This design was run with modified .lib files in place of the original ASAP7 PDK's. Gate delays, capacitances and power were changed (see the excerpt below), so these are not the results of the original ASAP7. The PDK's .lef, .gds and wire RC files are unchanged.

$ cat src/rtl/sum_series_engine.sv
// rtl/sum_series_engine.sv - sum-of-k / sum-of-k^2 engine with sequential BCD conversion
//
// Purpose:
//   Computes S = sum(k=1..N) k (mode 0) or S = sum(k=1..N) k^2 (mode 1) one term per
//   tick. The accumulator saturates on overflow. S is then converted to packed BCD by a
//   double-dabble that does one shift per tick. A clock-enable prescaler paces the FSM.
//
// Ports:
//   clk      in   1          system clock
//   rst      in   1          asynchronous reset, active-low
//   start    in   1          level, sampled in IDLE/DONE on a tick
//   mode     in   1          0 = sum of k, 1 = sum of k^2 (latched at LOAD)
//   data     in   DATA_W     operand N (latched at LOAD)
//   result   out  ACC_W      binary S, valid while done=1
//   bcd      out  4*DIGITS   packed BCD of S, digit 0 in the LSBs
//   seg      out  7*DIGITS   active-low 7-segment patterns, digit 0 in the LSBs
//   status   out  2          {done, busy}
//   overflow out  1          S saturated or S > 10^DIGITS-1
//
// Configuration macro:
//   SUM_SEG7_EN - when defined, builds the per-digit BCD->7-segment decoders; otherwise
//                 seg is tied to all ones (blank).

module sum_series_engine #(
  parameter int DATA_W   = 6,
  parameter int ACC_W    = 16,
  parameter int DIGITS   = 4,
  parameter int TICK_DIV = 1
) (
  input  logic                  clk,
  input  logic                  rst,
  input  logic                  start,
  input  logic                  mode,
  input  logic [DATA_W-1:0]     data,
  output logic [ACC_W-1:0]      result,
  output logic [4*DIGITS-1:0]   bcd,
  output logic [7*DIGITS-1:0]   seg,
  output logic [1:0]            status,
  output logic                  overflow
);

  localparam int PW     = (TICK_DIV > 1) ? $clog2(TICK_DIV) : 1;
  localparam int KW     = DATA_W + 1;
  // Square register must hold (N+1)^2 after the final incremental update.
  localparam int TERM_W = 2 * DATA_W + 2;
  localparam int SUM_W  = ((ACC_W > TERM_W) ? ACC_W : TERM_W) + 1;
  localparam int CW     = $clog2(ACC_W + 1);

  function automatic logic [63:0] pow10(input int d);
    logic [63:0] p;
    p = 64'd1;
    for (int i = 0; i < d; i++) p = p * 64'd10;
    return p;
  endfunction

  localparam logic [63:0] LIMIT = pow10(DIGITS) - 64'd1;

  typedef enum logic [2:0] {
    S_IDLE  = 3'd0,
    S_LOAD  = 3'd1,
    S_ACCUM = 3'd2,
    S_CONV  = 3'd3,
    S_DONE  = 3'd4
  } state_t;

  state_t state_q, state_d;

  logic [PW-1:0]         presc_q, presc_d;
  logic                  tick;
  logic [DATA_W-1:0]     n_q, n_d;
  logic                  mode_q, mode_d;
  logic [KW-1:0]         k_q, k_d;
  logic [TERM_W-1:0]     sq_q, sq_d;
  logic [ACC_W-1:0]      acc_q, acc_d;
  logic [ACC_W-1:0]      bin_q, bin_d;
  logic [4*DIGITS-1:0]   dig_q, dig_d;
  logic [CW-1:0]         cnt_q, cnt_d;
  logic [ACC_W-1:0]      result_q, result_d;
  logic [4*DIGITS-1:0]   bcd_q, bcd_d;
  logic                  ovf_q, ovf_d;

  logic [TERM_W-1:0]     term;
  logic [SUM_W-1:0]      sum;
  logic                  sum_ovf;
  logic [4*DIGITS-1:0]   dig_adj;
  logic [4*DIGITS-1:0]   dig_shift;

  // Prescaler: tick on wrap, so the FSM moves once every TICK_DIV clocks.
  assign tick    = (presc_q == PW'(TICK_DIV - 1));
  assign presc_d = tick ? '0 : presc_q + PW'(1);

  // ---------------------------------------------------------------------------
  // FSM: state register
  // ---------------------------------------------------------------------------
  always_ff @(posedge clk or negedge rst) begin
    if (!rst) state_q <= S_IDLE;
    else      state_q <= state_d;
  end

  // ---------------------------------------------------------------------------
  // FSM: next-state logic
  // ---------------------------------------------------------------------------
  always_comb begin
    state_d = state_q;
    if (tick) begin
      case (state_q)
        S_IDLE:  if (start) state_d = S_LOAD;
        S_LOAD:  state_d = (data == '0) ? S_CONV : S_ACCUM;
        S_ACCUM: if (k_q == {1'b0, n_q}) state_d = S_CONV;
        S_CONV:  if (cnt_q == CW'(ACC_W - 1)) state_d = S_DONE;
        S_DONE:  if (start) state_d = S_LOAD;
        default: state_d = S_IDLE;
      endcase
    end
  end

  // ---------------------------------------------------------------------------
  // FSM: outputs
  // ---------------------------------------------------------------------------
  always_comb begin
    status = 2'b00;
    case (state_q)
      S_LOAD, S_ACCUM, S_CONV: status = 2'b01;
      S_DONE:                  status = 2'b10;
      default:                 status = 2'b00;
    endcase
  end

  // ---------------------------------------------------------------------------
  // Datapath next-state
  // ---------------------------------------------------------------------------
  always_comb begin
    term    = mode_q ? sq_q : TERM_W'(k_q);
    sum     = SUM_W'(acc_q) + SUM_W'(term);
    sum_ovf = |sum[SUM_W-1:ACC_W];

    // Double-dabble step: add 3 to every digit >= 5, then shift in the next binary MSB.
    dig_adj = dig_q;
    for (int i = 0; i < DIGITS; i++) begin
      if (dig_q[4*i +: 4] >= 4'd5) dig_adj[4*i +: 4] = dig_q[4*i +: 4] + 4'd3;
    end
    dig_shift = {dig_adj[4*DIGITS-2:0], bin_q[ACC_W-1]};

    n_d      = n_q;
    mode_d   = mode_q;
    k_d      = k_q;
    sq_d     = sq_q;
    acc_d    = acc_q;
    bin_d    = bin_q;
    dig_d    = dig_q;
    cnt_d    = cnt_q;
    result_d = result_q;
    bcd_d    = bcd_q;
    ovf_d    = ovf_q;

    if (tick) begin
      case (state_q)
        S_LOAD: begin
          n_d    = data;
          mode_d = mode;
          acc_d  = '0;
          k_d    = KW'(1);
          sq_d   = TERM_W'(1);
          ovf_d  = 1'b0;
          bin_d  = '0;
          dig_d  = '0;
          cnt_d  = '0;
        end
        S_ACCUM: begin
          // Once saturated the accumulator is frozen; k keeps counting so latency is fixed.
          if (!ovf_q) begin
            if (sum_ovf) begin
              acc_d = '1;
              ovf_d = 1'b1;
            end else begin
              acc_d = sum[ACC_W-1:0];
            end
          end
          // (k+1)^2 = k^2 + 2k + 1
          sq_d = sq_q + TERM_W'({k_q, 1'b1});
          k_d  = k_q + KW'(1);
          if (k_q == {1'b0, n_q}) begin
            bin_d = acc_d;
            dig_d = '0;
            cnt_d = '0;
          end
        end
        S_CONV: begin
          dig_d = dig_shift;
          bin_d = {bin_q[ACC_W-2:0], 1'b0};
          cnt_d = cnt_q + CW'(1);
          if (cnt_q == CW'(ACC_W - 1)) begin
            result_d = acc_q;
            if (64'(acc_q) > LIMIT) begin
              bcd_d = {DIGITS{4'h9}};
              ovf_d = 1'b1;
            end else begin
              bcd_d = dig_shift;
            end
          end
        end
        default: ;
      endcase
    end
  end

  always_ff @(posedge clk or negedge rst) begin
    if (!rst) begin
      presc_q  <= '0;
      n_q      <= '0;
      mode_q   <= 1'b0;
      k_q      <= '0;
      sq_q     <= '0;
      acc_q    <= '0;
      bin_q    <= '0;
      dig_q    <= '0;
      cnt_q    <= '0;
      result_q <= '0;
      bcd_q    <= '0;
      ovf_q    <= 1'b0;
    end else begin
      presc_q  <= presc_d;
      n_q      <= n_d;
      mode_q   <= mode_d;
      k_q      <= k_d;
      sq_q     <= sq_d;
      acc_q    <= acc_d;
      bin_q    <= bin_d;
      dig_q    <= dig_d;
      cnt_q    <= cnt_d;
      result_q <= result_d;
      bcd_q    <= bcd_d;
      ovf_q    <= ovf_d;
    end
  end

  assign result   = result_q;
  assign bcd      = bcd_q;
  assign overflow = ovf_q;

`ifdef SUM_SEG7_EN
  // Segment order {g,f,e,d,c,b,a}, active-low; non-decimal codes blank.
  function automatic logic [6:0] seg7(input logic [3:0] d);
    case (d)
      4'd0:    return 7'b1000000;
      4'd1:    return 7'b1111001;
      4'd2:    return 7'b0100100;
      4'd3:    return 7'b0110000;
      4'd4:    return 7'b0011001;
      4'd5:    return 7'b0010010;
      4'd6:    return 7'b0000010;
      4'd7:    return 7'b1111000;
      4'd8:    return 7'b0000000;
      4'd9:    return 7'b0010000;
      default: return 7'b1111111;
    endcase
  endfunction

  logic [7*DIGITS-1:0] seg_q, seg_d;

  // Patterns follow bcd_d so they refresh on the same tick that enters DONE.
  always_comb begin
    seg_d = seg_q;
    if (tick && state_q == S_CONV && cnt_q == CW'(ACC_W - 1)) begin
      for (int i = 0; i < DIGITS; i++) seg_d[7*i +: 7] = seg7(bcd_d[4*i +: 4]);
    end
  end

  always_ff @(posedge clk or negedge rst) begin
    if (!rst) seg_q <= '1;
    else      seg_q <= seg_d;
  end

  assign seg = seg_q;
`else
  assign seg = '1;
`endif

endmodule

$ cat config.mk
export PLATFORM = asap7
export DESIGN_NAME = sum_series_engine
export DESIGN_NICKNAME = d
export VERILOG_FILES = /design/src/rtl/sum_series_engine.sv
export SDC_FILE = /design/constraint.sdc
export NUM_CORES = 1
export LEC_CHECK = 0
export ABC_AREA = 1
export ABC_CLOCK_PERIOD_IN_PS = 550
export CAP_MARGIN = 20
export CORE_UTILIZATION = 30
export CORNER = TC
export CTS_BUF_LIST = BUFx4_ASAP7_75t_R BUFx8_ASAP7_75t_R BUFx16f_ASAP7_75t_R
export DETAILED_ROUTE_END_ITERATION = 10
export DONT_BUFFER_PORTS = 1
export GPL_TIMING_DRIVEN = 0
export PLACE_DENSITY_LB_ADDON = 0.2
export SLEW_MARGIN = 30
export SYNTH_ARGS = -nofsm -noshare
export SYNTH_HDL_FRONTEND = slang
export SYNTH_SLANG_ARGS = --single-unit
export TC_NLDM_LIB_FILES = /design/modified/asap7sc7p5t_AO_RVT_TT_nldm_211120.lib /design/modified/asap7sc7p5t_INVBUF_RVT_TT_nldm_220122.lib /design/modified/asap7sc7p5t_OA_RVT_TT_nldm_211120.lib /design/modified/asap7sc7p5t_SIMPLE_RVT_TT_nldm_211120.lib /design/modified/asap7sc7p5t_SEQ_RVT_TT_nldm_220123.lib
$ cat constraint.sdc
# times in ps, capacitances in fF
create_clock -name clk -period 550 [get_ports clk]
set_clock_uncertainty 20 [all_clocks]
set_input_delay 165 -clock clk [delete_from_list [all_inputs] [get_ports clk]]
set_output_delay 165 -clock clk [all_outputs]
set_load 0.5 [all_outputs]
$ cat asap7_excerpts/config.mk
# Excerpt of asap7/config.mk
# A value set with ?= is a default, which the design's own settings replace.
export DONT_USE_CELLS          = *x1p*_ASAP7* *xp*_ASAP7*
export DONT_USE_CELLS          += SDF* ICG*
export IO_PLACER_H             ?= M4
export IO_PLACER_V             ?= M5
export PLACE_DENSITY ?= 0.60
export MIN_ROUTING_LAYER       ?= M2
export MIN_CLK_ROUTING_LAYER   ?= M4
export MAX_ROUTING_LAYER       ?= M7
$ cat asap7_excerpts/tech.lef
# Excerpt of asap7/lef/asap7_tech_1x_201209.lef
LAYER M1
  TYPE ROUTING ;
  DIRECTION VERTICAL ;
  PITCH 0.036 ;
  WIDTH 0.018 ;
END M1
LAYER M2
  TYPE ROUTING ;
  DIRECTION HORIZONTAL ;
  WIDTH 0.018 ;
  PITCH 0.045 0.036 ;
END M2
LAYER M3
  TYPE ROUTING ;
  DIRECTION VERTICAL ;
  PITCH 0.036 ;
  WIDTH 0.018 ;
END M3
LAYER M4
  TYPE ROUTING ;
  DIRECTION HORIZONTAL ;
  PITCH 0.048 ;
  WIDTH 0.024 ;
END M4
LAYER M5
  TYPE ROUTING ;
  DIRECTION VERTICAL ;
  PITCH 0.048 ;
  WIDTH 0.024 ;
END M5
LAYER M6
  TYPE ROUTING ;
  DIRECTION HORIZONTAL ;
  PITCH 0.064 ;
  WIDTH 0.032 ;
END M6
LAYER M7
  TYPE ROUTING ;
  DIRECTION VERTICAL ;
  PITCH 0.064 ;
  WIDTH 0.032 ;
  TYPE ROUTING ;
  DIRECTION VERTICAL ;
END M7
# Excerpt of asap7/lef/asap7sc7p5t_28_R_1x_220121a.lef
SITE asap7sc7p5t
  CLASS CORE ;
  SIZE 0.054 BY 0.270 ;
END asap7sc7p5t
$ cat asap7_excerpts/setRC.tcl
# Excerpt of asap7/setRC.tcl
# Resistance in kohm and capacitance in fF, per um of wire. Final timing uses extracted values instead.
set_layer_rc -layer M2 -resistance 4.62311E-02 -capacitance 1.84542E-01
set_layer_rc -layer M3 -resistance 3.63251E-02 -capacitance 1.53955E-01
set_layer_rc -layer M4 -resistance 2.03083E-02 -capacitance 1.89434E-01
set_layer_rc -layer M5 -resistance 1.93005E-02 -capacitance 1.71593E-01
set_layer_rc -layer M6 -resistance 1.18619E-02 -capacitance 1.76146E-01
set_layer_rc -layer M7 -resistance 1.25311E-02 -capacitance 1.47030E-01
set_wire_rc -signal -resistance 3.23151E-02 -capacitance 1.73323E-01
set_wire_rc -clock -resistance 5.13971E-02 -capacitance 1.44549E-01
$ cat asap7_excerpts/modified/cells.lib
/* modified .lib: these are not the original PDK's values */
/* An excerpt, not the whole library; the values are the modified ones that the flow read. Cells:
   for some kinds of gate, the type with the most total area after synthesis (run 1). It also covers
   part of the worst setup path after layout (run 1). Some of that path's arcs have their delay
   table, with only the index points near the path's slews and loads. Where several tables fit an
   arc's edges, the slowest sets its delay; tables that set no delay on this path are left out.
   Further tables are examples, with their first few index points only. All files have the units and
   conditions of the first. Other cells, attributes and tables are omitted. */
/* /design/modified/asap7sc7p5t_AO_RVT_TT_nldm_211120.lib (modified) */
library (asap7sc7p5t_AO_RVT_TT_nldm_211120) {
  delay_model : table_lookup;
  capacitive_load_unit (1,ff);
  leakage_power_unit : "1pW";
  time_unit : "1ps";
  voltage_unit : "1V";
  nom_voltage : 0.7;
  lu_table_template (delay_template_7x7_x1) {
    variable_1 : input_net_transition;
    variable_2 : total_output_net_capacitance;
  }
  cell (AO21x1_ASAP7_75t_R) {
    area : 0.08748;
    leakage_power () {
      value : 106.773;
    }
    pin (Y) {
      direction : output;
      function : "(A1 * A2) + (B)";
      max_capacitance : 46.08;
      timing () {
        related_pin : "B";
        timing_sense : positive_unate;
        timing_type : combinational;
        when : "(!A1 * A2)";
        cell_fall (delay_template_7x7_x1) {
          index_1 ("10, 20");
          index_2 ("0.72, 1.44");
          values ( \
            "27.7936, 31.6385", \
            "31.0179, 34.8372" \
          );
        }
      }
    }
    pin (A1) {
      direction : input;
      capacitance : 0.533784;
      rise_capacitance : 0.533784;
      fall_capacitance : 0.52558;
    }
    pin (A2) {
      direction : input;
      capacitance : 0.547219;
      rise_capacitance : 0.547219;
      fall_capacitance : 0.546826;
    }
    pin (B) {
      direction : input;
      capacitance : 0.547908;
      rise_capacitance : 0.54193;
      fall_capacitance : 0.547908;
    }
  }
}
/* /design/modified/asap7sc7p5t_INVBUF_RVT_TT_nldm_220122.lib (modified) */
library (asap7sc7p5t_INVBUF_RVT_TT_nldm_211120) {
  lu_table_template (delay_template_7x7_x1) {
    variable_1 : input_net_transition;
    variable_2 : total_output_net_capacitance;
  }
  cell (BUFx2_ASAP7_75t_R) {
    area : 0.0729;
    leakage_power () {
      value : 103.684;
    }
    pin (Y) {
      direction : output;
      function : "A";
      max_capacitance : 92.16;
    }
    pin (A) {
      direction : input;
      capacitance : 0.395366;
      rise_capacitance : 0.395366;
      fall_capacitance : 0.39533;
    }
  }
  cell (BUFx3_ASAP7_75t_R) {
    area : 0.08748;
    pin (Y) {
      direction : output;
      function : "A";
      max_capacitance : 92.16;
      timing () {
        related_pin : "A";
        timing_sense : positive_unate;
        timing_type : combinational;
        cell_fall (delay_template_7x7_x1) {
          index_1 ("10, 20");
          index_2 ("1.44, 2.88");
          values ( \
            "14.1163, 15.8361", \
            "16.9573, 18.662" \
          );
        }
      }
    }
    pin (A) {
      direction : input;
      capacitance : 0.465897;
      rise_capacitance : 0.465897;
      fall_capacitance : 0.465879;
    }
  }
  cell (INVx1_ASAP7_75t_R) {
    area : 0.04374;
    leakage_power () {
      value : 51.1588;
    }
    pin (Y) {
      direction : output;
      function : "!A";
      max_capacitance : 46.08;
    }
    pin (A) {
      direction : input;
      capacitance : 0.489743;
      rise_capacitance : 0.489743;
      fall_capacitance : 0.489521;
    }
  }
  cell (INVx2_ASAP7_75t_R) {
    area : 0.05832;
    pin (Y) {
      direction : output;
      function : "!A";
      max_capacitance : 92.16;
      timing () {
        related_pin : "A";
        timing_sense : negative_unate;
        timing_type : combinational;
        cell_fall (delay_template_7x7_x1) {
          index_1 ("10, 20, 40");
          index_2 ("1.44, 2.88, 5.76");
          values ( \
            "8.55238, 11.5121, 16.9758", \
            "11.2263, 15.1836, 21.1848", \
            "14.7418, 20.2114, 28.3509" \
          );
        }
      }
    }
    pin (A) {
      direction : input;
      capacitance : 0.94232;
      rise_capacitance : 0.94232;
      fall_capacitance : 0.941372;
    }
  }
}
/* /design/modified/asap7sc7p5t_OA_RVT_TT_nldm_211120.lib (modified) */
library (asap7sc7p5t_OA_RVT_TT_nldm_211120) {
  lu_table_template (delay_template_7x7_x1) {
    variable_1 : input_net_transition;
    variable_2 : total_output_net_capacitance;
  }
  power_lut_template (power_template_7x7_x1) {
    variable_1 : input_transition_time;
    variable_2 : total_output_net_capacitance;
  }
  cell (OAI21x1_ASAP7_75t_R) {
    area : 0.11664;
    leakage_power () {
      value : 103.663;
    }
    pin (Y) {
      direction : output;
      function : "(!A1 * !A2) + (!B)";
      max_capacitance : 46.08;
      timing () {
        related_pin : "B";
        timing_sense : negative_unate;
        timing_type : combinational;
        when : "(!A1 * A2)";
        cell_rise (delay_template_7x7_x1) {
          index_1 ("5, 10");
          index_2 ("0.72, 1.44");
          values ( \
            "7.29578, 9.15323", \
            "9.42714, 11.4395" \
          );
        }
      }
      internal_power () {
        related_pin : "B";
        when : "(!A1 * A2)";
        rise_power (power_template_7x7_x1) {
          index_1 ("5, 10");
          index_2 ("0.72, 1.44");
          values ( \
            "0.346816, 0.350541", \
            "0.336714, 0.343461" \
          );
        }
      }
    }
    pin (A1) {
      direction : input;
      capacitance : 1.1124;
      rise_capacitance : 1.1124;
      fall_capacitance : 1.09705;
    }
    pin (A2) {
      direction : input;
      capacitance : 0.952497;
      rise_capacitance : 0.952497;
      fall_capacitance : 0.952422;
    }
    pin (B) {
      direction : input;
      capacitance : 1.25069;
      rise_capacitance : 1.24855;
      fall_capacitance : 1.25069;
    }
  }
}
/* /design/modified/asap7sc7p5t_SIMPLE_RVT_TT_nldm_211120.lib (modified) */
library (asap7sc7p5t_SIMPLE_RVT_TT_nldm_211120) {
  lu_table_template (delay_template_7x7_x1) {
    variable_1 : input_net_transition;
    variable_2 : total_output_net_capacitance;
  }
  power_lut_template (power_template_7x7_x1) {
    variable_1 : input_transition_time;
    variable_2 : total_output_net_capacitance;
  }
  cell (AND2x2_ASAP7_75t_R) {
    area : 0.08748;
    leakage_power () {
      value : 154.28;
    }
    pin (Y) {
      direction : output;
      function : "(A * B)";
      max_capacitance : 92.16;
    }
    pin (A) {
      direction : input;
      capacitance : 0.401161;
      rise_capacitance : 0.401161;
      fall_capacitance : 0.390185;
    }
    pin (B) {
      direction : input;
      capacitance : 0.436847;
      rise_capacitance : 0.436601;
      fall_capacitance : 0.436847;
    }
  }
  cell (AND3x1_ASAP7_75t_R) {
    area : 0.08748;
    pin (Y) {
      direction : output;
      function : "(A * B * C)";
      max_capacitance : 46.08;
      timing () {
        related_pin : "A";
        timing_sense : positive_unate;
        timing_type : combinational;
        cell_fall (delay_template_7x7_x1) {
          index_1 ("20, 40, 80");
          index_2 ("0.72, 1.44");
          values ( \
            "21.6044, 24.6549", \
            "26.8322, 30.0217", \
            "33.9405, 37.3451" \
          );
        }
      }
    }
    pin (A) {
      direction : input;
      capacitance : 0.489497;
      rise_capacitance : 0.488955;
      fall_capacitance : 0.489497;
    }
    pin (B) {
      direction : input;
      capacitance : 0.459002;
      rise_capacitance : 0.459002;
      fall_capacitance : 0.449114;
    }
    pin (C) {
      direction : input;
      capacitance : 0.458401;
      rise_capacitance : 0.458401;
      fall_capacitance : 0.4476;
    }
  }
  cell (FAx1_ASAP7_75t_R) {
    area : 0.20412;
    leakage_power () {
      value : 239.774;
    }
    pin (CON) {
      direction : output;
      function : "(!A * !B) + (!A * !CI) + (!B * !CI)";
      max_capacitance : 46.08;
      timing () {
        related_pin : "A";
        timing_sense : negative_unate;
        timing_type : combinational;
        when : "(B * !CI)";
        cell_rise (delay_template_7x7_x1) {
          index_1 ("20, 40, 80");
          index_2 ("0.72, 1.44, 2.88");
          values ( \
            "31.1267, 38.5974, 53.3757", \
            "37.8499, 45.6188, 60.4756", \
            "47.5452, 56.9768, 73.6832" \
          );
        }
      }
    }
    pin (SN) {
      direction : output;
      function : "(A * B * !CI) + (A * !B * CI) + (!A * B * CI) + (!A * !B * !CI)";
      max_capacitance : 46.08;
    }
    pin (A) {
      direction : input;
      capacitance : 1.37022;
      rise_capacitance : 1.36747;
      fall_capacitance : 1.37022;
    }
    pin (B) {
      direction : input;
      capacitance : 1.49753;
      rise_capacitance : 1.49689;
      fall_capacitance : 1.49753;
    }
    pin (CI) {
      direction : input;
      capacitance : 1.12084;
      rise_capacitance : 1.11922;
      fall_capacitance : 1.12084;
    }
  }
  cell (NAND2x1_ASAP7_75t_R) {
    area : 0.08748;
    leakage_power () {
      value : 66.6019;
    }
    pin (Y) {
      direction : output;
      function : "(!A) + (!B)";
      max_capacitance : 46.08;
      timing () {
        related_pin : "A";
        timing_sense : negative_unate;
        timing_type : combinational;
        cell_rise (delay_template_7x7_x1) {
          index_1 ("10, 20");
          index_2 ("0.72, 1.44, 2.88");
          values ( \
            "15.4784, 19.3971, 26.7727", \
            "20.1609, 24.0058, 31.4728" \
          );
        }
      }
    }
    pin (A) {
      direction : input;
      capacitance : 0.742637;
      rise_capacitance : 0.742637;
      fall_capacitance : 0.715478;
    }
    pin (B) {
      direction : input;
      capacitance : 0.742748;
      rise_capacitance : 0.741632;
      fall_capacitance : 0.742748;
    }
  }
  cell (NOR2x1_ASAP7_75t_R) {
    area : 0.08748;
    leakage_power () {
      value : 89.4485;
    }
    pin (Y) {
      direction : output;
      function : "(!A * !B)";
      max_capacitance : 46.08;
      timing () {
        related_pin : "B";
        timing_sense : negative_unate;
        timing_type : combinational;
        cell_fall (delay_template_7x7_x1) {
          index_1 ("10, 20, 40, 80, 160");
          index_2 ("0.72, 1.44, 2.88");
          values ( \
            "9.51393, 12.1188, 17.267", \
            "12.2662, 15.5758, 20.8604", \
            "16.0422, 20.5531, 27.5145", \
            "21.1978, 27.2585, 36.8596", \
            "28.324, 36.594, 49.6563" \
          );
        }
      }
      internal_power () {
        related_pin : "B";
        rise_power (power_template_7x7_x1) {
          index_1 ("5, 10");
          index_2 ("0.72, 1.44");
          values ( \
            "0.305629, 0.311618", \
            "0.295939, 0.305156" \
          );
        }
      }
    }
    pin (A) {
      direction : input;
      capacitance : 0.841142;
      rise_capacitance : 0.809544;
      fall_capacitance : 0.841142;
    }
    pin (B) {
      direction : input;
      capacitance : 0.854431;
      rise_capacitance : 0.854431;
      fall_capacitance : 0.852356;
    }
  }
  cell (OR3x1_ASAP7_75t_R) {
    area : 0.08748;
    leakage_power () {
      value : 123.483;
    }
    pin (Y) {
      direction : output;
      function : "(A) + (B) + (C)";
      max_capacitance : 46.08;
      timing () {
        related_pin : "A";
        timing_sense : positive_unate;
        timing_type : combinational;
        cell_rise (delay_template_7x7_x1) {
          index_1 ("5, 10, 20");
          index_2 ("0.72, 1.44");
          values ( \
            "13.8369, 17.0196", \
            "15.5796, 18.7563", \
            "18.5696, 21.754" \
          );
        }
      }
    }
    pin (A) {
      direction : input;
      capacitance : 0.419971;
      rise_capacitance : 0.419971;
      fall_capacitance : 0.418483;
    }
    pin (B) {
      direction : input;
      capacitance : 0.392674;
      rise_capacitance : 0.384638;
      fall_capacitance : 0.392674;
    }
    pin (C) {
      direction : input;
      capacitance : 0.392877;
      rise_capacitance : 0.384091;
      fall_capacitance : 0.392877;
    }
  }
  cell (TIEHIx1_ASAP7_75t_R) {
    area : 0.04374;
    leakage_power () {
      value : 1.14865;
    }
    pin (H) {
      direction : output;
      function : "1";
    }
  }
  cell (XOR2x2_ASAP7_75t_R) {
    area : 0.16038;
    leakage_power () {
      value : 203.401;
    }
    pin (Y) {
      direction : output;
      function : "(A * !B) + (!A * B)";
      max_capacitance : 92.16;
      timing () {
        related_pin : "A";
        timing_sense : positive_unate;
        timing_type : combinational;
        when : "!B";
        cell_rise (delay_template_7x7_x1) {
          index_1 ("5, 10");
          index_2 ("1.44, 2.88");
          values ( \
            "17.246, 20.1708", \
            "18.1491, 21.072" \
          );
        }
      }
    }
    pin (A) {
      direction : input;
      capacitance : 0.635378;
      rise_capacitance : 0.579011;
      fall_capacitance : 0.635378;
    }
    pin (B) {
      direction : input;
      capacitance : 0.670701;
      rise_capacitance : 0.670701;
      fall_capacitance : 0.665393;
    }
  }
}
/* /design/modified/asap7sc7p5t_SEQ_RVT_TT_nldm_220123.lib (modified) */
library (asap7sc7p5t_SEQ_RVT_TT_nldm_220123) {
  lu_table_template (delay_template_7x7) {
    variable_1 : input_net_transition;
    variable_2 : total_output_net_capacitance;
  }
  power_lut_template (passive_power_template_7x1) {
    variable_1 : input_transition_time;
  }
  cell (DFFASRHQNx1_ASAP7_75t_R) {
    area : 0.37908;
    leakage_power () {
      value : 245.272;
    }
    pin (QN) {
      direction : output;
      function : "IQN";
      max_capacitance : 46.08;
      timing () {
        related_pin : "CLK";
        timing_sense : non_unate;
        timing_type : rising_edge;
        cell_rise (delay_template_7x7) {
          index_1 ("5, 10, 20");
          index_2 ("1.44, 2.88, 5.76");
          values ( \
            "64.3788, 74.1018, 90.1839", \
            "66.343, 76.0727, 92.1558", \
            "70.1879, 79.907, 95.9846" \
          );
        }
      }
    }
    pin (CLK) {
      direction : input;
      capacitance : 0.324029;
      rise_capacitance : 0.324029;
      fall_capacitance : 0.322767;
      internal_power () {
        when : "(!D * !RESETN * !SETN * !QN)";
        rise_power (passive_power_template_7x1) {
          index_1 ("5, 10");
          values ( \
            "0.395181, 0.39088" \
          );
        }
      }
    }
    pin (D) {
      direction : input;
      capacitance : 0.393175;
      rise_capacitance : 0.393175;
      fall_capacitance : 0.391128;
    }
    pin (RESETN) {
      direction : input;
      capacitance : 0.517853;
      rise_capacitance : 0.517853;
      fall_capacitance : 0.516127;
    }
    pin (SETN) {
      direction : input;
      capacitance : 0.755615;
      rise_capacitance : 0.754068;
      fall_capacitance : 0.755615;
    }
    ff (IQN,IQNN) {
      clear : "!SETN";
      clocked_on : "CLK";
      next_state : "!D";
      preset : "!RESETN";
    }
  }
}
(results with the modified .lib)
Word level (Yosys, flattened, before mapping) --
Index checks and enable logic that the tools add are counted.
Operators by class: multiplexer cells 29, magnitude comparators 5, reductions and logical operators 12, bitwise operators 1, eq/ne operators 10, add/subtract/negate cells 9
Operators with widths (count):
- 16-bit case mux with 3 select lines | 2
- 16-bit 2-to-1 mux | 5
- 16-bit case mux with 2 select lines | 1
- 14-bit case mux with 2 select lines | 1
- 16-bit by 14-bit adder with 17-bit output | 1
- 4-bit by 3-bit >= comparator with 1-bit output (second input constant) | 4
- 16-bit by 14-bit > comparator with 1-bit output (second input constant) | 1
- 5-bit case mux with 3 select lines | 1
- 14-bit by 8-bit adder with 14-bit output | 1
- 14-bit 2-to-1 mux | 1
- 7-bit case mux with 2 select lines | 1
- 4-bit by 2-bit adder with 4-bit output (second input constant) | 3
- 3-bit 2-to-1 mux | 4
- 4-bit 2-to-1 mux | 3
- 3-bit case mux with 4 select lines | 1
- 4-bit AND reduction | 2
- 7-bit by 1-bit adder with 7-bit output (second input constant) | 1
- 7-bit by 6-bit equality test with 1-bit output | 1
- 3-bit by 2-bit equality test with 1-bit output (second input constant) | 2
- 6-bit logical NOT | 1
- 1-bit 2-to-1 mux | 6
- 2-bit != test (second input constant) | 3
- 3-bit AND reduction | 2
- 5-bit by 1-bit adder with 5-bit output (second input constant) | 1
- other kinds (16) | 17
Storage, ports and cells: register bits after elaboration 118, input bits 10, output and inout port bits 63

Longest topological paths before layout --
Gate-level depths: netlist (run 1).
depth after elaboration 6, depth in mapped cells 23

Worst setup path before layout (run 1) --
OpenSTA, ideal clock, no wires.
path type register to register, from register sq_q[0], to register sq_q[12], arrival time 541.7 ps, period minus slack after synthesis 586.0 ps, path slack -36.0 ps, cell stages (with the launch flop) 22, path buffers 1, cells stage by stage DFFASRHQNx1 -> INVx1 -> FAx1 -> INVx1 -> FAx1 -> NOR2x1 -> NAND2x1 -> NAND2x1 -> AO21x1 -> BUFx2 -> OAI21x1 -> AO22x1 -> FAx1 -> INVx1 -> NOR2x1 -> INVx1 -> NOR2x1 -> NAND2x1 -> NOR2x1 -> AND3x1 -> INVx1 -> OA211x2
On the way: word-level cells in the longest chain between the ends 2
RTL lines:
- start, declared | RTL line 73 | logic [TERM_W-1:0] sq_q, sq_d;
- start signal, assigned | RTL line 226 | sq_q <= sq_d;
- 14-bit by 8-bit adder with 14-bit output | RTL line 180 | sq_d = sq_q + TERM_W'({k_q, 1'b1});
- 14-bit case mux with 2 select lines | RTL line 157 | case (state_q)
No other way between the ends. A chain may end at the register's enable or synchronous reset.

Final worst setup path (run 1) --
Same ends and word-level chain as after synthesis.

The excerpt's cells in the synthesized netlist (run 1) --
Instances and area:
- DFFASRHQNx1 | count 117, area of all instances 44.352 µm²
- NOR2x1 | count 116, area of all instances 10.148 µm²
- OAI21x1 | count 74, area of all instances 8.631 µm²
- INVx1 | count 159, area of all instances 6.955 µm²
- XOR2x2 | count 43, area of all instances 6.896 µm²
- BUFx2 | count 65, area of all instances 4.738 µm²
- AO21x1 | count 53, area of all instances 4.636 µm²
- NAND2x1 | count 33, area of all instances 2.887 µm²
- FAx1 | count 5, area of all instances 1.021 µm²
- AND2x2 | count 9, area of all instances 0.787 µm²
- AND3x1 | count 6, area of all instances 0.525 µm²
- OR3x1 | count 6, area of all instances 0.525 µm²
- INVx2 | count 4, area of all instances 0.233 µm²
- BUFx3 | count 1, area of all instances 0.087 µm²
- TIEHIx1 | count 1, area of all instances 0.044 µm²
- types not in the excerpt (21) | count 146, area of all instances 19.421 µm²
- all cells | count 838, area of all instances 111.887 µm²

Worst setup path after layout (run 1), arc by arc --
Extracted parasitics: loads include the wires, and delays are computed at the effective capacitance, not at the whole load.
Start of the path: path type register to register, launch clock arrival 69.9 ps
Arc by arc:
- DFFASRHQNx1 | arc CLK to QN, edges rise to rise, input wire delay 0.0 ps, slew at the input 8.3 ps, fanout 2, output load 1.97 fF, cell delay 69.1 ps, arrival at the output 139.0 ps
- INVx2 | arc A to Y, edges rise to fall, input wire delay 0.3 ps, slew at the input 36.0 ps, fanout 1, output load 1.55 fF, cell delay 14.4 ps, arrival at the output 153.7 ps
- FAx1 | arc B to CON, edges fall to rise, input wire delay 0.0 ps, slew at the input 15.6 ps, fanout 1, output load 0.54 fF, cell delay 29.1 ps, arrival at the output 182.8 ps
- INVx1 | arc A to Y, edges rise to fall, input wire delay 0.0 ps, slew at the input 42.1 ps, fanout 1, output load 1.46 fF, cell delay 21.3 ps, arrival at the output 204.1 ps
- FAx1 | arc A to CON, edges fall to rise, input wire delay 0.1 ps, slew at the input 23.4 ps, fanout 2, output load 1.41 fF, cell delay 39.5 ps, arrival at the output 243.7 ps
- NOR2x1 | arc B to Y, edges rise to fall, input wire delay 0.1 ps, slew at the input 58.9 ps, fanout 2, output load 1.38 fF, cell delay 23.2 ps, arrival at the output 267.0 ps
- NAND2x1 | arc B to Y, edges fall to rise, input wire delay 0.1 ps, slew at the input 24.3 ps, fanout 1, output load 0.78 fF, cell delay 18.7 ps, arrival at the output 285.8 ps
- NAND2x1 | arc B to Y, edges rise to fall, input wire delay 0.1 ps, slew at the input 18.9 ps, fanout 2, output load 1.37 fF, cell delay 16.0 ps, arrival at the output 301.8 ps
- AO21x1 | arc B to Y, edges fall to fall, input wire delay 0.2 ps, slew at the input 18.5 ps, fanout 1, output load 0.57 fF, cell delay 29.8 ps, arrival at the output 331.8 ps
- BUFx3 | arc A to Y, edges fall to fall, input wire delay 0.0 ps, slew at the input 12.0 ps, fanout 2, output load 1.97 fF, cell delay 15.2 ps, arrival at the output 347.0 ps
- OAI21x1 | arc B to Y, edges fall to rise, input wire delay 0.3 ps, slew at the input 7.4 ps, fanout 1, output load 0.81 fF, cell delay 8.6 ps, arrival at the output 355.9 ps
- AO22x2 | arc B1 to Y, edges rise to rise, input wire delay 0.1 ps, slew at the input 28.1 ps, fanout 1, output load 1.34 fF, cell delay 32.8 ps, arrival at the output 388.8 ps
- FAx1 | arc CI to CON, edges rise to fall, input wire delay 0.1 ps, slew at the input 17.0 ps, fanout 1, output load 0.63 fF, cell delay 22.6 ps, arrival at the output 411.5 ps
- INVx1 | arc A to Y, edges fall to rise, input wire delay 0.1 ps, slew at the input 38.8 ps, fanout 2, output load 1.75 fF, cell delay 25.7 ps, arrival at the output 437.3 ps
- NOR2x1 | arc B to Y, edges rise to fall, input wire delay 0.1 ps, slew at the input 29.9 ps, fanout 2, output load 1.54 fF, cell delay 18.4 ps, arrival at the output 455.8 ps
- INVx2 | arc A to Y, edges fall to rise, input wire delay 0.1 ps, slew at the input 25.4 ps, fanout 2, output load 1.48 fF, cell delay 14.3 ps, arrival at the output 470.2 ps
- NOR2x1 | arc B to Y, edges rise to fall, input wire delay 0.1 ps, slew at the input 15.5 ps, fanout 1, output load 0.80 fF, cell delay 11.3 ps, arrival at the output 481.6 ps
- NAND2x1 | arc A to Y, edges fall to rise, input wire delay 0.1 ps, slew at the input 18.8 ps, fanout 2, output load 1.57 fF, cell delay 24.1 ps, arrival at the output 505.8 ps
- NOR2x1 | arc B to Y, edges rise to fall, input wire delay 0.1 ps, slew at the input 27.9 ps, fanout 2, output load 1.07 fF, cell delay 15.6 ps, arrival at the output 521.5 ps
- AND3x1 | arc A to Y, edges fall to fall, input wire delay 0.1 ps, slew at the input 21.9 ps, fanout 1, output load 1.01 fF, cell delay 23.3 ps, arrival at the output 544.8 ps
- INVx2 | arc A to Y, edges fall to rise, input wire delay 0.1 ps, slew at the input 13.8 ps, fanout 3, output load 2.49 fF, cell delay 13.6 ps, arrival at the output 558.5 ps
- OA211x2 | arc B to Y, edges rise to rise, input wire delay 0.1 ps, slew at the input 16.9 ps, fanout 1, output load 0.43 fF, cell delay 33.3 ps, arrival at the output 591.9 ps
End of the path: arrival time 592.0 ps, required time 575.2 ps, path slack -16.8 ps

(results with the modified .lib)
==> results of run 1 <==
sequential cells by signal, indices dropped and copies added (netlist names):
name	count
overflow	1
mode_q	1
dig_q	16
acc_q	16
cnt_q	5
sq_q	14
k_q	7
bin_q	16
state_q	3
result	16
n_q	6
bcd	16
how the worst max path moves through the flow:
| stage | startpoint | to | slack, ps | depth (start not counted) |
|---|---|---|---|---|
| 2_1_floorplan | sq_q[0] | sq_q[12] | -23 | 21 |
| 3_3_place_gp | sq_q[0] | sq_q[12] | -54 | 21 |
| 3_5_place_dp | sq_q[0] | sq_q[12] | -56 | 21 |
| 4_1_cts | sq_q[0] | sq_q[12] | -20 | 21 |
| 5_1_grt | sq_q[0] | sq_q[12] | -45 | 21 |
| 6_report | sq_q[0] | sq_q[12] | -17 | 21 |
per-stage QoR:
step / setup TNS (ps) / utilization, % / setup WS (ps)
2_1_floorplan: -47.64 / - / -22.91
3_3_place_gp: -149.6 / 33.11 / -54.03
3_5_place_dp: -156.1 / 33.11 / -55.94
4_1_cts: -38.08 / 35.24 / -20.14
5_1_grt: -120.2 / 35.32 / -44.99
6_report: -33.41 / 35.32 / -16.76
repair_timing:
item | 4_1_cts | 5_1_grt
pin swaps | 6 | 8
setup buffers | 10 | 6
hold buffers | 0 | 0
setup endpoints to repair | 4 | 4
gates resized for setup | 4 | 1
logic make-up after synthesis:
family / after synthesis / share of synthesized area [%]
AO/OA/AOI/OAI: 236 / 24.02
buffers and inverters: 233 / 11.51
AND/OR/NAND/NOR: 200 / 17.29
flip-flops: 117 / 39.64
XOR/XNOR: 46 / 6.594
adder cells (fa/ha/maj): 5 / 0.9122
other: 1 / 0.03909
power groups by stage:
stage               combinational [W]  clock (W)  sequential, W
finish                       0.000904   0.000527       0.000483
global route                 0.000954   0.000544       0.000487
CTS                          0.000906   0.000533       0.000483
detailed placement           0.000888          0       0.000489
global placement             0.000885          0       0.000488
floorplan                    0.000805          0       0.000481
layout by cell type, fill, tap and decap left out, types with 2 or more instances in the layout:
cell         count
BUFx2           61
NOR3x1           8
INVx3            2
DFFASRHQNx1    117
OA21x2          27
AND3x1           6
AO32x1           8
OA211x2          3
OR3x1            6
AO21x1          53
XNOR2x2          3
AND2x4           2
INVx1          154
BUFx3           17
NAND2x1         33
BUFx4            3
OAI22x1          3
AO22x1          21
OA22x2           3
TIEHIx1        145
INVx2           13
NOR2x2          14
AOI21x1         17
BUFx12f          2
BUFx16f         18
OR4x1            2
XOR2x2          43
NOR2x1         116
OAI21x1         74
INVx4            3
FAx1             5
AND2x2           9
AOI22x1         25
final cells by class:
class | count | share of cell area (%)
inverters | 164 | 5.708
plain buffers | 67 | 4.122
tie cells | 145 | 4.859
flip-flops and latches | 117 | 33.98
multi-input cells | 487 | 41.86
clock inverters | 10 | 0.5697
well taps | 142 | 3.172
repair buffers | 14 | 0.9383
clock buffers | 22 | 4.792
metal layers:
| metal | track usage [%] | vias to the layer above |
|---|---|---|
| M7 | 0 | - |
| M2 | 14.00 | 4026 |
| M4 | 1.808 | 60 |
| M5 | 1.536 | 0 |
| M3 | 12.22 | 225 |
| M6 | 0 | 0 |
| M1 | - | 2824 |
==> results by stage, run 1 <==
Outcome:
- The flow ran to the end, but the final reports show violations.
- The checks that failed: setup timing.

Detailed routing:
- The via-per-instance ratio is 6.109.
- The highest metal layer carrying signal wires in the routed design is M5.
- The count of antenna-violating nets left after detailed routing is 0.
- The routed length on M3 is 1.096 mm.
- The wire length on M2 is 927 um.
- The initial detailed-routing violation count is 162.
- In the routed design, unresolved DRC markers number 0.
- In the detailed route, the total length drawn on M4 is 109 um.
- The detailed-route wire length per cell is 1.870 um.
- The overall via count from detail_route is 7,135.
- Summed over all layers, the routed wires come to 2.184 mm.
- For this run, the detailed router's first-pass iteration total came to 3.

Timing:
- Measured against its own limit, the worst slew margin works out to 37.75%.
- The count of pins over their slew limit is 0.
- On the final layout, the worst hold slack is 44.79 ps.
- The final number of setup-violating endpoints is 2.
- The worst setup slack after layout is -16.76 ps.
- For this run, the top clock speed supported by timing is 1.764 GHz.
- Dividing the final minimum period by the clock period gives 103.0%.
- Setup repair after global routing could not meet its margin everywhere.
- The count of endpoints failing hold in the final timing report was 0.
- The slew of the pin with the lowest slew margin is 199.2 ps.
- For the finished layout, the period the worst path requires is 566.8 ps.

Setup path:
- The startpoint identified for the worst register-to-register timing path is sq_q[0].
- The cell family contributing the most delay on the critical path is simple AND/OR/NAND/NOR gates.
- For this run, the slowest stage of the critical path takes 69 ps.
- Setup slack on the worst reg-to-reg path comes out at -17 ps.
- The critical setup path kind is register to register.
- The slowest stage cell on the critical path is DFFASRHQNx1.
- The maximum fanout encountered on the critical timing path is 3.
- For the worst setup path, the data arrival time is 592 ps.
- The number of cells on the worst reg-to-reg path is 21.
- The number of buffer and inverter instances along the worst setup path is 6.
- The most used cell along the critical path is NOR2x1.
- STA puts the critical path data required time at 575 ps.
- The critical path endpoint category is a register.
- Traced cell by cell, the critical path runs through INVx2, FAx1, INVx1, FAx1, NOR2x1, NAND2x1, NAND2x1, AO21x1, BUFx3, OAI21x1, AO22x2, FAx1, INVx1, NOR2x1, INVx2, NOR2x1, NAND2x1, NOR2x1, AND3x1, INVx2, OA211x2.
- In this run the critical register-to-register path is captured at sq_q[12].
- The worst setup path is launched from a register.

Clock tree:
- The number of clock buffers inserted by TritonCTS is 17.
- The number of clock sinks is 117.
- The clock-pin slew on the worst setup and hold paths is 8 ps.
- The CTS tree is done.
- The cell sitting at the root of the clock tree is a BUFx4.
- The deepest clock path buffer count is 2.
- The later pin in the worst-skew pair is clocked with a latency of 71 ps.
- In this run the number of H-tree levels came out at 4.

Synthesis:
- For this run, asynchronously set or reset flops after synthesis account for 100.0%.
- The sequential fraction of the synthesis area is 39.64%.
- Of the post-synthesis cell area, the dominant cell type holds 39.64%.
- For this run, the number of Yosys warnings is 1.
- The leading register cell type out of synthesis is DFFASRHQNx1.
- The cell count after synthesis is 838.
- The most common cell in the netlist is INVx1.
- The mapped netlist covers 111.9 um2.
- The synthesized design spends more area on one cell type than any other, namely DFFASRHQNx1.
- After synthesis, the most frequently instantiated cells are INVx1 (159), DFFASRHQNx1 (117), NOR2x1 (116).
- The average cell area after synthesis is 0.1335 um2.
- Yosys attributes the largest share of cell area to DFFASRHQNx1 (40%), NOR2x1 (9.1%), OAI21x1 (7.7%).
- The synthesized design contains 117 register bits.
- The number of distinct library cells after synthesis is 36.

Placed design:
- Summing all placed instances gives a cell area of 122.4 um2.
- The routability-driven placement congestion ratio is 0.5406.
- The number of port buffers is 0.
- The final HPWL from detailed placement is 1.708 mm.
- The number of placed instances, taps included, is 1,124.

GRT:
- The via count of the first global-routing pass is 6,677.
- The first global-routing pass estimated 3.459 mm of wire.
- The maximum number of pins on one net before global-route repair is 118.
- The all-layer global routing usage is 6.054%.
- The final global-route overflow total is 0.

Flow run:
- The max-capacitance violation count is 0.

Layout:
- With fillers left out, the area of the finished cells amounts to 130.5 um2.
- The finished layout holds 1,168 standard cells, fillers aside.
- From synthesis to final layout, the design area changed by 16.65%.
- The area of all sequential standard cells is 44.35 um2.
- The number of fill cells is 1,867.
- The net count of the finished layout is 1,028.
- Of the cells placed in the final design, the portion with a size suffix greater than 1 is 22.42%.
- The footprint of the multi-input gates is 54.63 um2.
- The number of diodes is 0.

Power and ir drop:
- For this design the total switching power over the nets is 0.0005731 W.
- The overall power consumption is 0.001914 W.
- The combinational cell fraction of total power is 47.2%.
- The static power due to leakage is 82.67 nW.
- The internal power of the cells totals 0.001341 W.
- The part of the power in registers is 25.2%.
- For this design the ratio of total power to cell area is 14,660 nW/um2.
- Net switching is 29.94% of the power.
- The clock network power share is 27.5%.
- VDD sags by at most 4298 uV.

Die:
- Once the floorplan was initialized, standard cells occupied 30.28% of the core.
- The horizontal extent of the die is 21.31 um.
- The total area inside the core boundary comes to 369.6 um2.
- The floorplan has 71 rows.
- The area of the die is 454.2 um2.
- 73 I/O pins were placed.
- The die is 21.31 um tall.

Worst hold path:
- The worst hold endpoint is acc_q[1].
- The startpoint of the worst hold path is acc_q[1].
- The hold path depth is 1.
- The path category of the worst min-delay check is register to register.
Power figures use the tool's default switching activity.
==> inputs of run 2 (changes only) <==
--- a/config.mk
+++ b/config.mk
@@ -6,8 +6,9 @@
 export NUM_CORES = 1
 export LEC_CHECK = 0
 export ABC_AREA = 1
-export ABC_CLOCK_PERIOD_IN_PS = 550
+export ABC_CLOCK_PERIOD_IN_PS = 660
 export CAP_MARGIN = 20
+export CORE_MARGIN = 1.2
 export CORE_UTILIZATION = 30
 export CORNER = TC
 export CTS_BUF_LIST = BUFx4_ASAP7_75t_R BUFx8_ASAP7_75t_R BUFx16f_ASAP7_75t_R
==> constraint.sdc (replaced) <==
# times in ps, capacitances in fF
create_clock -name clk -period 660 [get_ports clk]
set_clock_uncertainty 20 [all_clocks]
set_input_delay 198 -clock clk [delete_from_list [all_inputs] [get_ports clk]]
set_output_delay 198 -clock clk [all_outputs]
set_load 0.5 [all_outputs]
(results with the modified .lib)
==> run 2 against run 1 <==
Net effect: the run now ends clean; sequential power fell by 17%; utilization rose by 0.55 points; first-iteration DRC count fell by 46%; non-clock buffer count fell by 9; via count fell by 0.83%; maximum frequency fell by 9.8%; routed wire length rose by 2.5%.
==> results by stage, run 2 (synthesis results as in run 1) <==
Power and ir drop:
- The areal power density over the cells was 12,560 nW/um2 (-14%).
- The overall power consumption is 0.001636 W (-15%).
- The static power due to leakage was 82.06 nW (-0.73%).
- The peak supply drop came to 3959 uV (-7.9%).

Setup path:
- The kind of cell with the highest combined delay along the critical path is simple AND/OR/NAND/NOR gates.
- The number of buffer and inverter instances along the worst setup path was 6 (unchanged).
- STA classifies the critical path startpoint as a register.
- The largest individual stage delay along the critical path comes from the cell DFFASRHQNx1.
- The signal on the critical path passes through INVx1, FAx1, INVx1, FAx1, NOR2x1, NAND2x1, NAND2x1, AO21x1, BUFx2, OAI21x1, AO22x1, FAx1, INVx1, NOR2x1, INVx1, NOR2x1, NAND2x1, NOR2x1, AND3x1, INVx1, OA211x2.
- The critical setup path kind is register to register.
- The required arrival time at the worst endpoint came to 686 ps (+111 ps).
- The largest incremental delay on the critical path is 74 ps (+5 ps).
- The worst setup path is captured at a register.
- The maximum fanout encountered on the critical timing path is 4 (+1).
- The worst endpoint data arrival time is 654 ps (+62 ps).
- By instance count, the cell type seen most on the critical path is INVx1.

Detailed routing:
- The number of remaining DRC errors is 0 (unchanged).
- The first-pass iteration count of the detailed router is 4 (+1).
- The via-per-instance ratio came to 6.116 (+0.12%).
- The overall via count from detail_route is 7,076 (-0.83%).
- The count of antenna-violating nets left after detailed routing is 0 (unchanged).
- The routed wire length came to 2.238 mm (+2.5%).
- The initial detailed-routing violation count is 88 (-46%).
- The detailed-route wire length per cell is 1.934 um (+3.4%).

Timing:
- The count of pins over their slew limit is 0 (unchanged).
- The final number of setup-violating endpoints came to 0 (-2).
- The aggregate negative setup slack came to 0 ps (+33.41 ps).
- The count of endpoints failing hold in the final timing report came to 0 (unchanged).
- Setup repair after global routing left no endpoint under its margin.
- The slew of the pin with the lowest slew margin was 206.5 ps (+7.285 ps).
- The maximum operating frequency was 1.592 GHz (-9.8%).
- The tightest hold margin is 43.95 ps (-0.8375 ps).
- The relative max-transition margin was 35.47% (-2.3 points).
- The share of the cycle needed by the critical path after routing came to 95.17% (-7.9 points).
- The post-layout minimum cycle time was 628.1 ps (+61.34 ps).

Placed design:
- The final HPWL from detailed placement came to 1.736 mm (+1.6%).
- The routability-driven placement congestion ratio is 0.5392 (-0.26%).
- The number of port buffers is 0 (unchanged).

Layout:
- The area of all sequential standard cells came to 44.35 um2 (unchanged).
- The number of diodes was 0 (unchanged).
- The footprint of the multi-input gates came to 54.62 um2 (about the same).
- The most common library cell in the layout ignoring fill and taps is INVx1.
- The number of fill cells came to 1,809 (-3.1%).
- The layout cell share with drive strength beyond 1 came to 21.14% (-1.3 points).
- The net total in the final layout was 1,019 (-0.88%).
- The layout overhead on the synthesized area is 16.46%.
- The top cell types in the final layout, fill and taps aside, are INVx1 (159), TIEHIx1 (145), DFFASRHQNx1 (117).

Clock tree:
- The number of clock buffers inserted by TritonCTS is 17 (unchanged).
- The insertion delay of the later-clocked pin in the worst-skew pair came to 72 ps (+2 ps).
- The number of buffers inserted to repair setup after CTS is 0 (-10).
- The number of clock sinks is 117 (unchanged).
- The cell sitting at the root of the clock tree is a BUFx4.
- The clock-pin slew on the worst setup and hold paths came to 9 ps (about the same).
- The total of cells resized after clock tree synthesis was 0 (-4).
- The CTS tree is done.
- The deepest clock path buffer count is 2 (unchanged).
- The H-tree depth reported by CTS came to 4 (unchanged).
- The hold buffer count at cts came to 0 (unchanged).

GRT:
- The via count of the first global-routing pass is 6,535 (-2.1%).
- The wire length of the first global-routing pass is 3.516 mm (+1.6%).
- The final global-route overflow total is 0 (unchanged).
- The maximum number of pins on one net before global-route repair was 118 (unchanged).
- The M4 routing resource usage after global routing was 1.798% (-0.0098 points).
- The global routing stage identified its most utilized layer as M2.
- The global routing M2 resource utilization is 13.38% (-0.62 points).
- The all-layer global routing usage is 5.887% (-0.17 points).
- The global-route M3 utilization is 11.87% (-0.35 points).

Die:
- The row count is 70 (-1.4%).
- The horizontal extent of the die came to 21.71 um (+1.9%).
- The count of boundary I/O pins is 73 (unchanged).
- The placeable core region is 363.3 um2 (-1.7%).
- The area of the die is 471.4 um2 (+3.8%).
- The initial standard-cell utilization of the core is 30.79% (+0.52 points).
- The die boundary height is 21.71 um (+1.9%).

Worst hold path:
- The path category of the worst min-delay check is register to register.

Outcome:
- The flow ran to the end, and the final reports show no timing, DRC or antenna violations.

Flow run:
- The max-capacitance violation count is 0 (unchanged).
## run 2: per-layer routing
layer	vias to the layer above	routed length (um)
M1	2806	-
M2	3969	952
M3	238	1112
M4	63	118
M5	0	55
M6	0	0
M7	-	0
## run 2: area by class of cell
type                       instances  share of cell area, %
buffer                            69                  4.218
clock buffer                      23                  5.382
clock inverter                     9                 0.5819
inverter                         164                  5.662
multi-input combinational        487                  41.92
sequential                       117                  34.04
tap                              140                  3.133
tie                              145                  4.867
timing repair buffer               3                 0.2014
## run 2: worst paths after layout
check | end | start | slack (ps) | cells past startpoint
setup / recovery | sq_q[12] | sq_q[0] | 32 | 21
hold / removal | acc_q[1] | acc_q[1] | 44 | 1
setup reg to reg | sq_q[12] | sq_q[0] | 32 | 21
hold reg to reg | acc_q[1] | acc_q[1] | 44 | 1
max in group asynchronous | result[10] | rst | 466 | 0
min in group asynchronous | n_q[2] | rst | 81 | 0
## run 2: worst reg2reg max path, stage delays in order, from the launching register on
cell and delay (ps):
DFFASRHQNx1 74, INVx1 22, FAx1 33, INVx1 21
FAx1 41, NOR2x1 28, NAND2x1 21, NAND2x1 16
AO21x1 30, BUFx2 18, OAI21x1 9, AO22x1 36
FAx1 28, INVx1 27, NOR2x1 20, INVx1 21
NOR2x1 13, NAND2x1 26, NOR2x1 23, AND3x1 23
INVx1 18, OA211x2 37
## run 2: power breakdown
group | switching (W) | internal, W | leakage (nW) | total [W]
clock network | 0.0000887 | 0.000402 | 9.31 | 0.000491
logic | 0.000357 | 0.000385 | 57.6 | 0.000742
registers | 0.0000378 | 0.000365 | 15.2 | 0.000403
total | 0.000483 | 0.00115 | 82.1 | 0.00164
## run 2: through the flow
stage	instances	util [%]	setup slack (ps)	instance area (um2)
floorplan	982	-	74.03	118.2
global placement	1122	33.65	32.98	122.3
detailed placement	1122	33.65	30.46	122.3
CTS	1154	35.79	24.62	130.0
global route	1157	35.86	4.090	130.3
finish	1157	35.86	31.89	130.3
==> inputs of run 3 (changes only) <==
--- a/config.mk
+++ b/config.mk
@@ -8,6 +8,7 @@
 export ABC_AREA = 1
 export ABC_CLOCK_PERIOD_IN_PS = 660
 export CAP_MARGIN = 20
+export CORE_ASPECT_RATIO = 0.5
 export CORE_MARGIN = 1.2
 export CORE_UTILIZATION = 30
 export CORNER = TC
(results with the modified .lib)
==> run 3 against run 2 <==
Net effect: clock power is 4.5% lower; sequential power hardly changed; utilization decreased by 0.49 points; critical path type unchanged; critical endpoint unchanged; non-clock buffer count grew 1; maximum frequency up 0.91%; sequential cell count unchanged; via count rose by 3.5%; largest cell class unchanged; combinational power up 0.5%.
==> results by stage, run 3 (synthesis results as in run 1) <==
Power and ir drop:
- The peak supply drop is 3758 uV (-5.1%).
- The part of the power in registers is 25.0% (+0.4 points).
- The switching power total is 0.0004880 W (+0.95%).
- The combinational cell fraction of total power is 46.1% (+0.7 points).
- The switching power as a share of total power came to 30.16% (+0.62 points).
- The clock network power share is 29.0% (-1.0 points).
- The areal power density over the cells is 12,450 nW/um2 (-0.87%).
- The internal power summed over all cells is 0.001130 W (-2.0%).
- The static power due to leakage was 81.87 nW (-0.23%).

Clock tree:
- The CTS tree is done.
- The clock tree root driver cell is BUFx8.
- The clock-pin slew on the worst setup and hold paths is 8 ps (about the same).
- The deepest clock path buffer count is 2 (unchanged).
- The number of clock buffers inserted by TritonCTS is 17 (unchanged).
- The number of clock sinks is 117 (unchanged).
- The H-tree depth reported by CTS was 4 (unchanged).
- The insertion delay of the later-clocked pin in the worst-skew pair is 55 ps (-18 ps).

Layout:
- Relative to the synthesized area, the layout overhead comes to 16.15%.
- The count of placed standard cells in the final layout, fillers left out came to 1,144 (-1.1%).
- In the layout the commonest cells are INVx1 (159), TIEHIx1 (145), DFFASRHQNx1 (117).
- The number of fill cells is 1,797 (-0.66%).
- Leaving out fill and tap cells, the most frequent cell in the layout is INVx1.
- The net total in the final layout is 1,020 (+0.098%).
- The layout cell share with drive strength beyond 1 came to 21.32% (+0.18 points).
- The number of diodes is 0 (unchanged).

Setup path:
- Among the stages of the critical path, the cell type that occurs most often is INVx1.
- The worst reg2reg path depth is 22 (+4.8%).
- The setup path with the least slack is of type register to register.
- The critical path goes through BUFx2, INVx1, FAx1, INVx1, FAx1, NOR2x1, NAND2x1, NAND2x1, AO21x1, BUFx2, OAI21x1, AO22x1, FAx1, INVx1, NOR2x1, INVx1, NOR2x1, NAND2x2, NOR2x1, AND3x1, INVx1, OA211x2.
- The most critical setup path has its endpoint at sq_q[12].
- The worst register-to-register path ends at sq_q[12].
- The worst endpoint data arrival time came to 631 ps (-24 ps).
- The internal reg-to-reg setup slack was 38 ps (+6 ps).
- Among all stages on the critical path, the largest delay is contributed by DFFASRHQNx1.
- The critical path endpoint category is a register.
- The required arrival time at the worst endpoint came to 668 ps (-18 ps).
- The largest incremental delay on the critical path is 57 ps (-16 ps).
- The worst setup path is launched from a register.
- The reg-to-reg startpoint is k_q[0].
- The critical path starts at k_q[0].
- The maximum fanout encountered on the critical timing path is 7 (+3).

Timing:
- The share of the cycle needed by the critical path after routing came to 94.31% (-0.86 points).
- The aggregate negative setup slack is 0 ps (unchanged).
- The maximum operating frequency was 1.607 GHz (+0.91%).
- Setup repair after global routing left no endpoint under its margin.
- The count of pins over their slew limit is 0 (unchanged).
- The count of endpoints failing hold in the final timing report is 0 (unchanged).
- The slew of the pin with the lowest slew margin was 243.7 ps (+37.21 ps).
- The worst setup slack after layout is 37.56 ps (+5.663 ps).
- The relative max-transition margin is 23.84% (-12 points).
- The post-layout minimum cycle time was 622.4 ps (-5.663 ps).
- The tightest hold margin is 44.65 ps (+0.6916 ps).
- The final number of setup-violating endpoints was 0 (unchanged).

Placed design:
- The routability-driven placement congestion ratio came to 0.5481 (+1.7%).
- The number of port buffers is 0 (unchanged).
- The post-placement setup slack is 22.96 ps (-7.504 ps).
- The cell total after placement came to 1,108 (-1.2%).
- The final HPWL from detailed placement is 1.765 mm (+1.7%).

Die:
- The horizontal extent of the die is 29.71 um (+37%).
- The row count was 50 (-29%).
- The area of the die is 477.0 um2 (+1.2%).
- The placeable core region is 367.4 um2 (+1.1%).
- The die boundary height was 16.06 um (-26%).
- The initial standard-cell utilization of the core was 30.45% (-0.34 points).
- The count of boundary I/O pins is 73 (unchanged).

GRT:
- The wire length of the first global-routing pass came to 3.654 mm (+3.9%).
- The maximum number of pins on one net before global-route repair came to 118 (unchanged).
- The via count of the first global-routing pass was 6,752 (+3.3%).
- The all-layer global routing usage came to 6.024% (+0.14 points).
- The final global-route overflow total is 0 (unchanged).

Worst hold path:
- The tightest min-delay check is of the register to register type.

Detailed routing:
- The overall via count from detail_route is 7,322 (+3.5%).
- The initial detailed-routing violation count is 191 (+120%).
- The detailed-route wire length per cell is 2.021 um (+4.5%).
- The count of antenna-violating nets left after detailed routing came to 0 (unchanged).
- The routed wire length is 2.312 mm (+3.3%).
- The number of remaining DRC errors is 0 (unchanged).
- The via-per-instance ratio is 6.400 (+4.7%).
- The first-pass iteration count of the detailed router is 4 (unchanged).

Outcome:
- The run finished with clean final reports.

Flow run:
- The max-capacitance violation count is 0 (unchanged).
==> run 3: per-layer routing <==
metal	GRT usage (%)	wire length, um
M5	1.671	67
M4	1.579	111
M6	0	0
M2	14.57	1019
M3	11.60	1113
M7	0	0
==> run 3: cell type report <==
type / instances / area (um2) / area share (%)
clock buffers: 22 / 6.619 / 5.094
clock inverters: 10 / 1.064 / 0.8190
tie cells: 145 / 6.342 / 4.880
flip-flops and latches: 117 / 44.35 / 34.13
inverters: 164 / 7.377 / 5.677
multi-input cells: 487 / 54.68 / 42.07
well taps: 126 / 3.674 / 2.827
repair buffers: 4 / 0.3499 / 0.2693
plain buffers: 69 / 5.497 / 4.230
==> run 3: worst min-delay path by stage <==
stage	cells past startpoint	startpoint	slack, ps	to
after detailed placement	1	acc_q[1]	45	acc_q[1]
final	1	acc_q[2]	45	acc_q[2]
after CTS	1	acc_q[1]	45	acc_q[1]
after floorplan	1	acc_q[1]	43	acc_q[1]
after global placement	1	acc_q[2]	45	acc_q[2]
after global routing	1	acc_q[1]	48	acc_q[1]
==> run 3: what timing repair did <==
item,4_1_cts,5_1_grt
endpoints found under the setup margin,0,2
hold buffers,0,0
setup buffers,0,4
resized for setup,0,1
==> run 3: worst max-delay path: cells and delay by family, from the launching register on <==
| family | cells | cell delay (ps) |
|---|---|---|
| and+or+nand+nor | 8 | 165 |
| buffers and inverters | 7 | 144 |
| AOI/OAI and AO/OA | 4 | 110 |
| adders and majority gates | 3 | 99 |
| DFF | 1 | 57 |
==> run 3: per-stage QoR <==
stage               util [%]  power, W  instance area, um2
floorplan                  -  0.001071               118.2
global placement       33.17  0.001144               121.9
detailed placement     33.17  0.001149               121.9
CTS                    35.26  0.001620               129.5
global route           35.37  0.001671               130.0
finish                 35.37  0.001618               130.0
==> run 3: power groups by stage <==
stage          combinational, W  clock [W]  sequential [W]
3_5_place_dp           0.000742          0        0.000407
4_1_cts                0.000743   0.000472        0.000404
2_1_floorplan          0.000670          0        0.000401
5_1_grt                0.000784   0.000480        0.000408
6_report               0.000746   0.000469        0.000404
3_3_place_gp           0.000737          0        0.000407
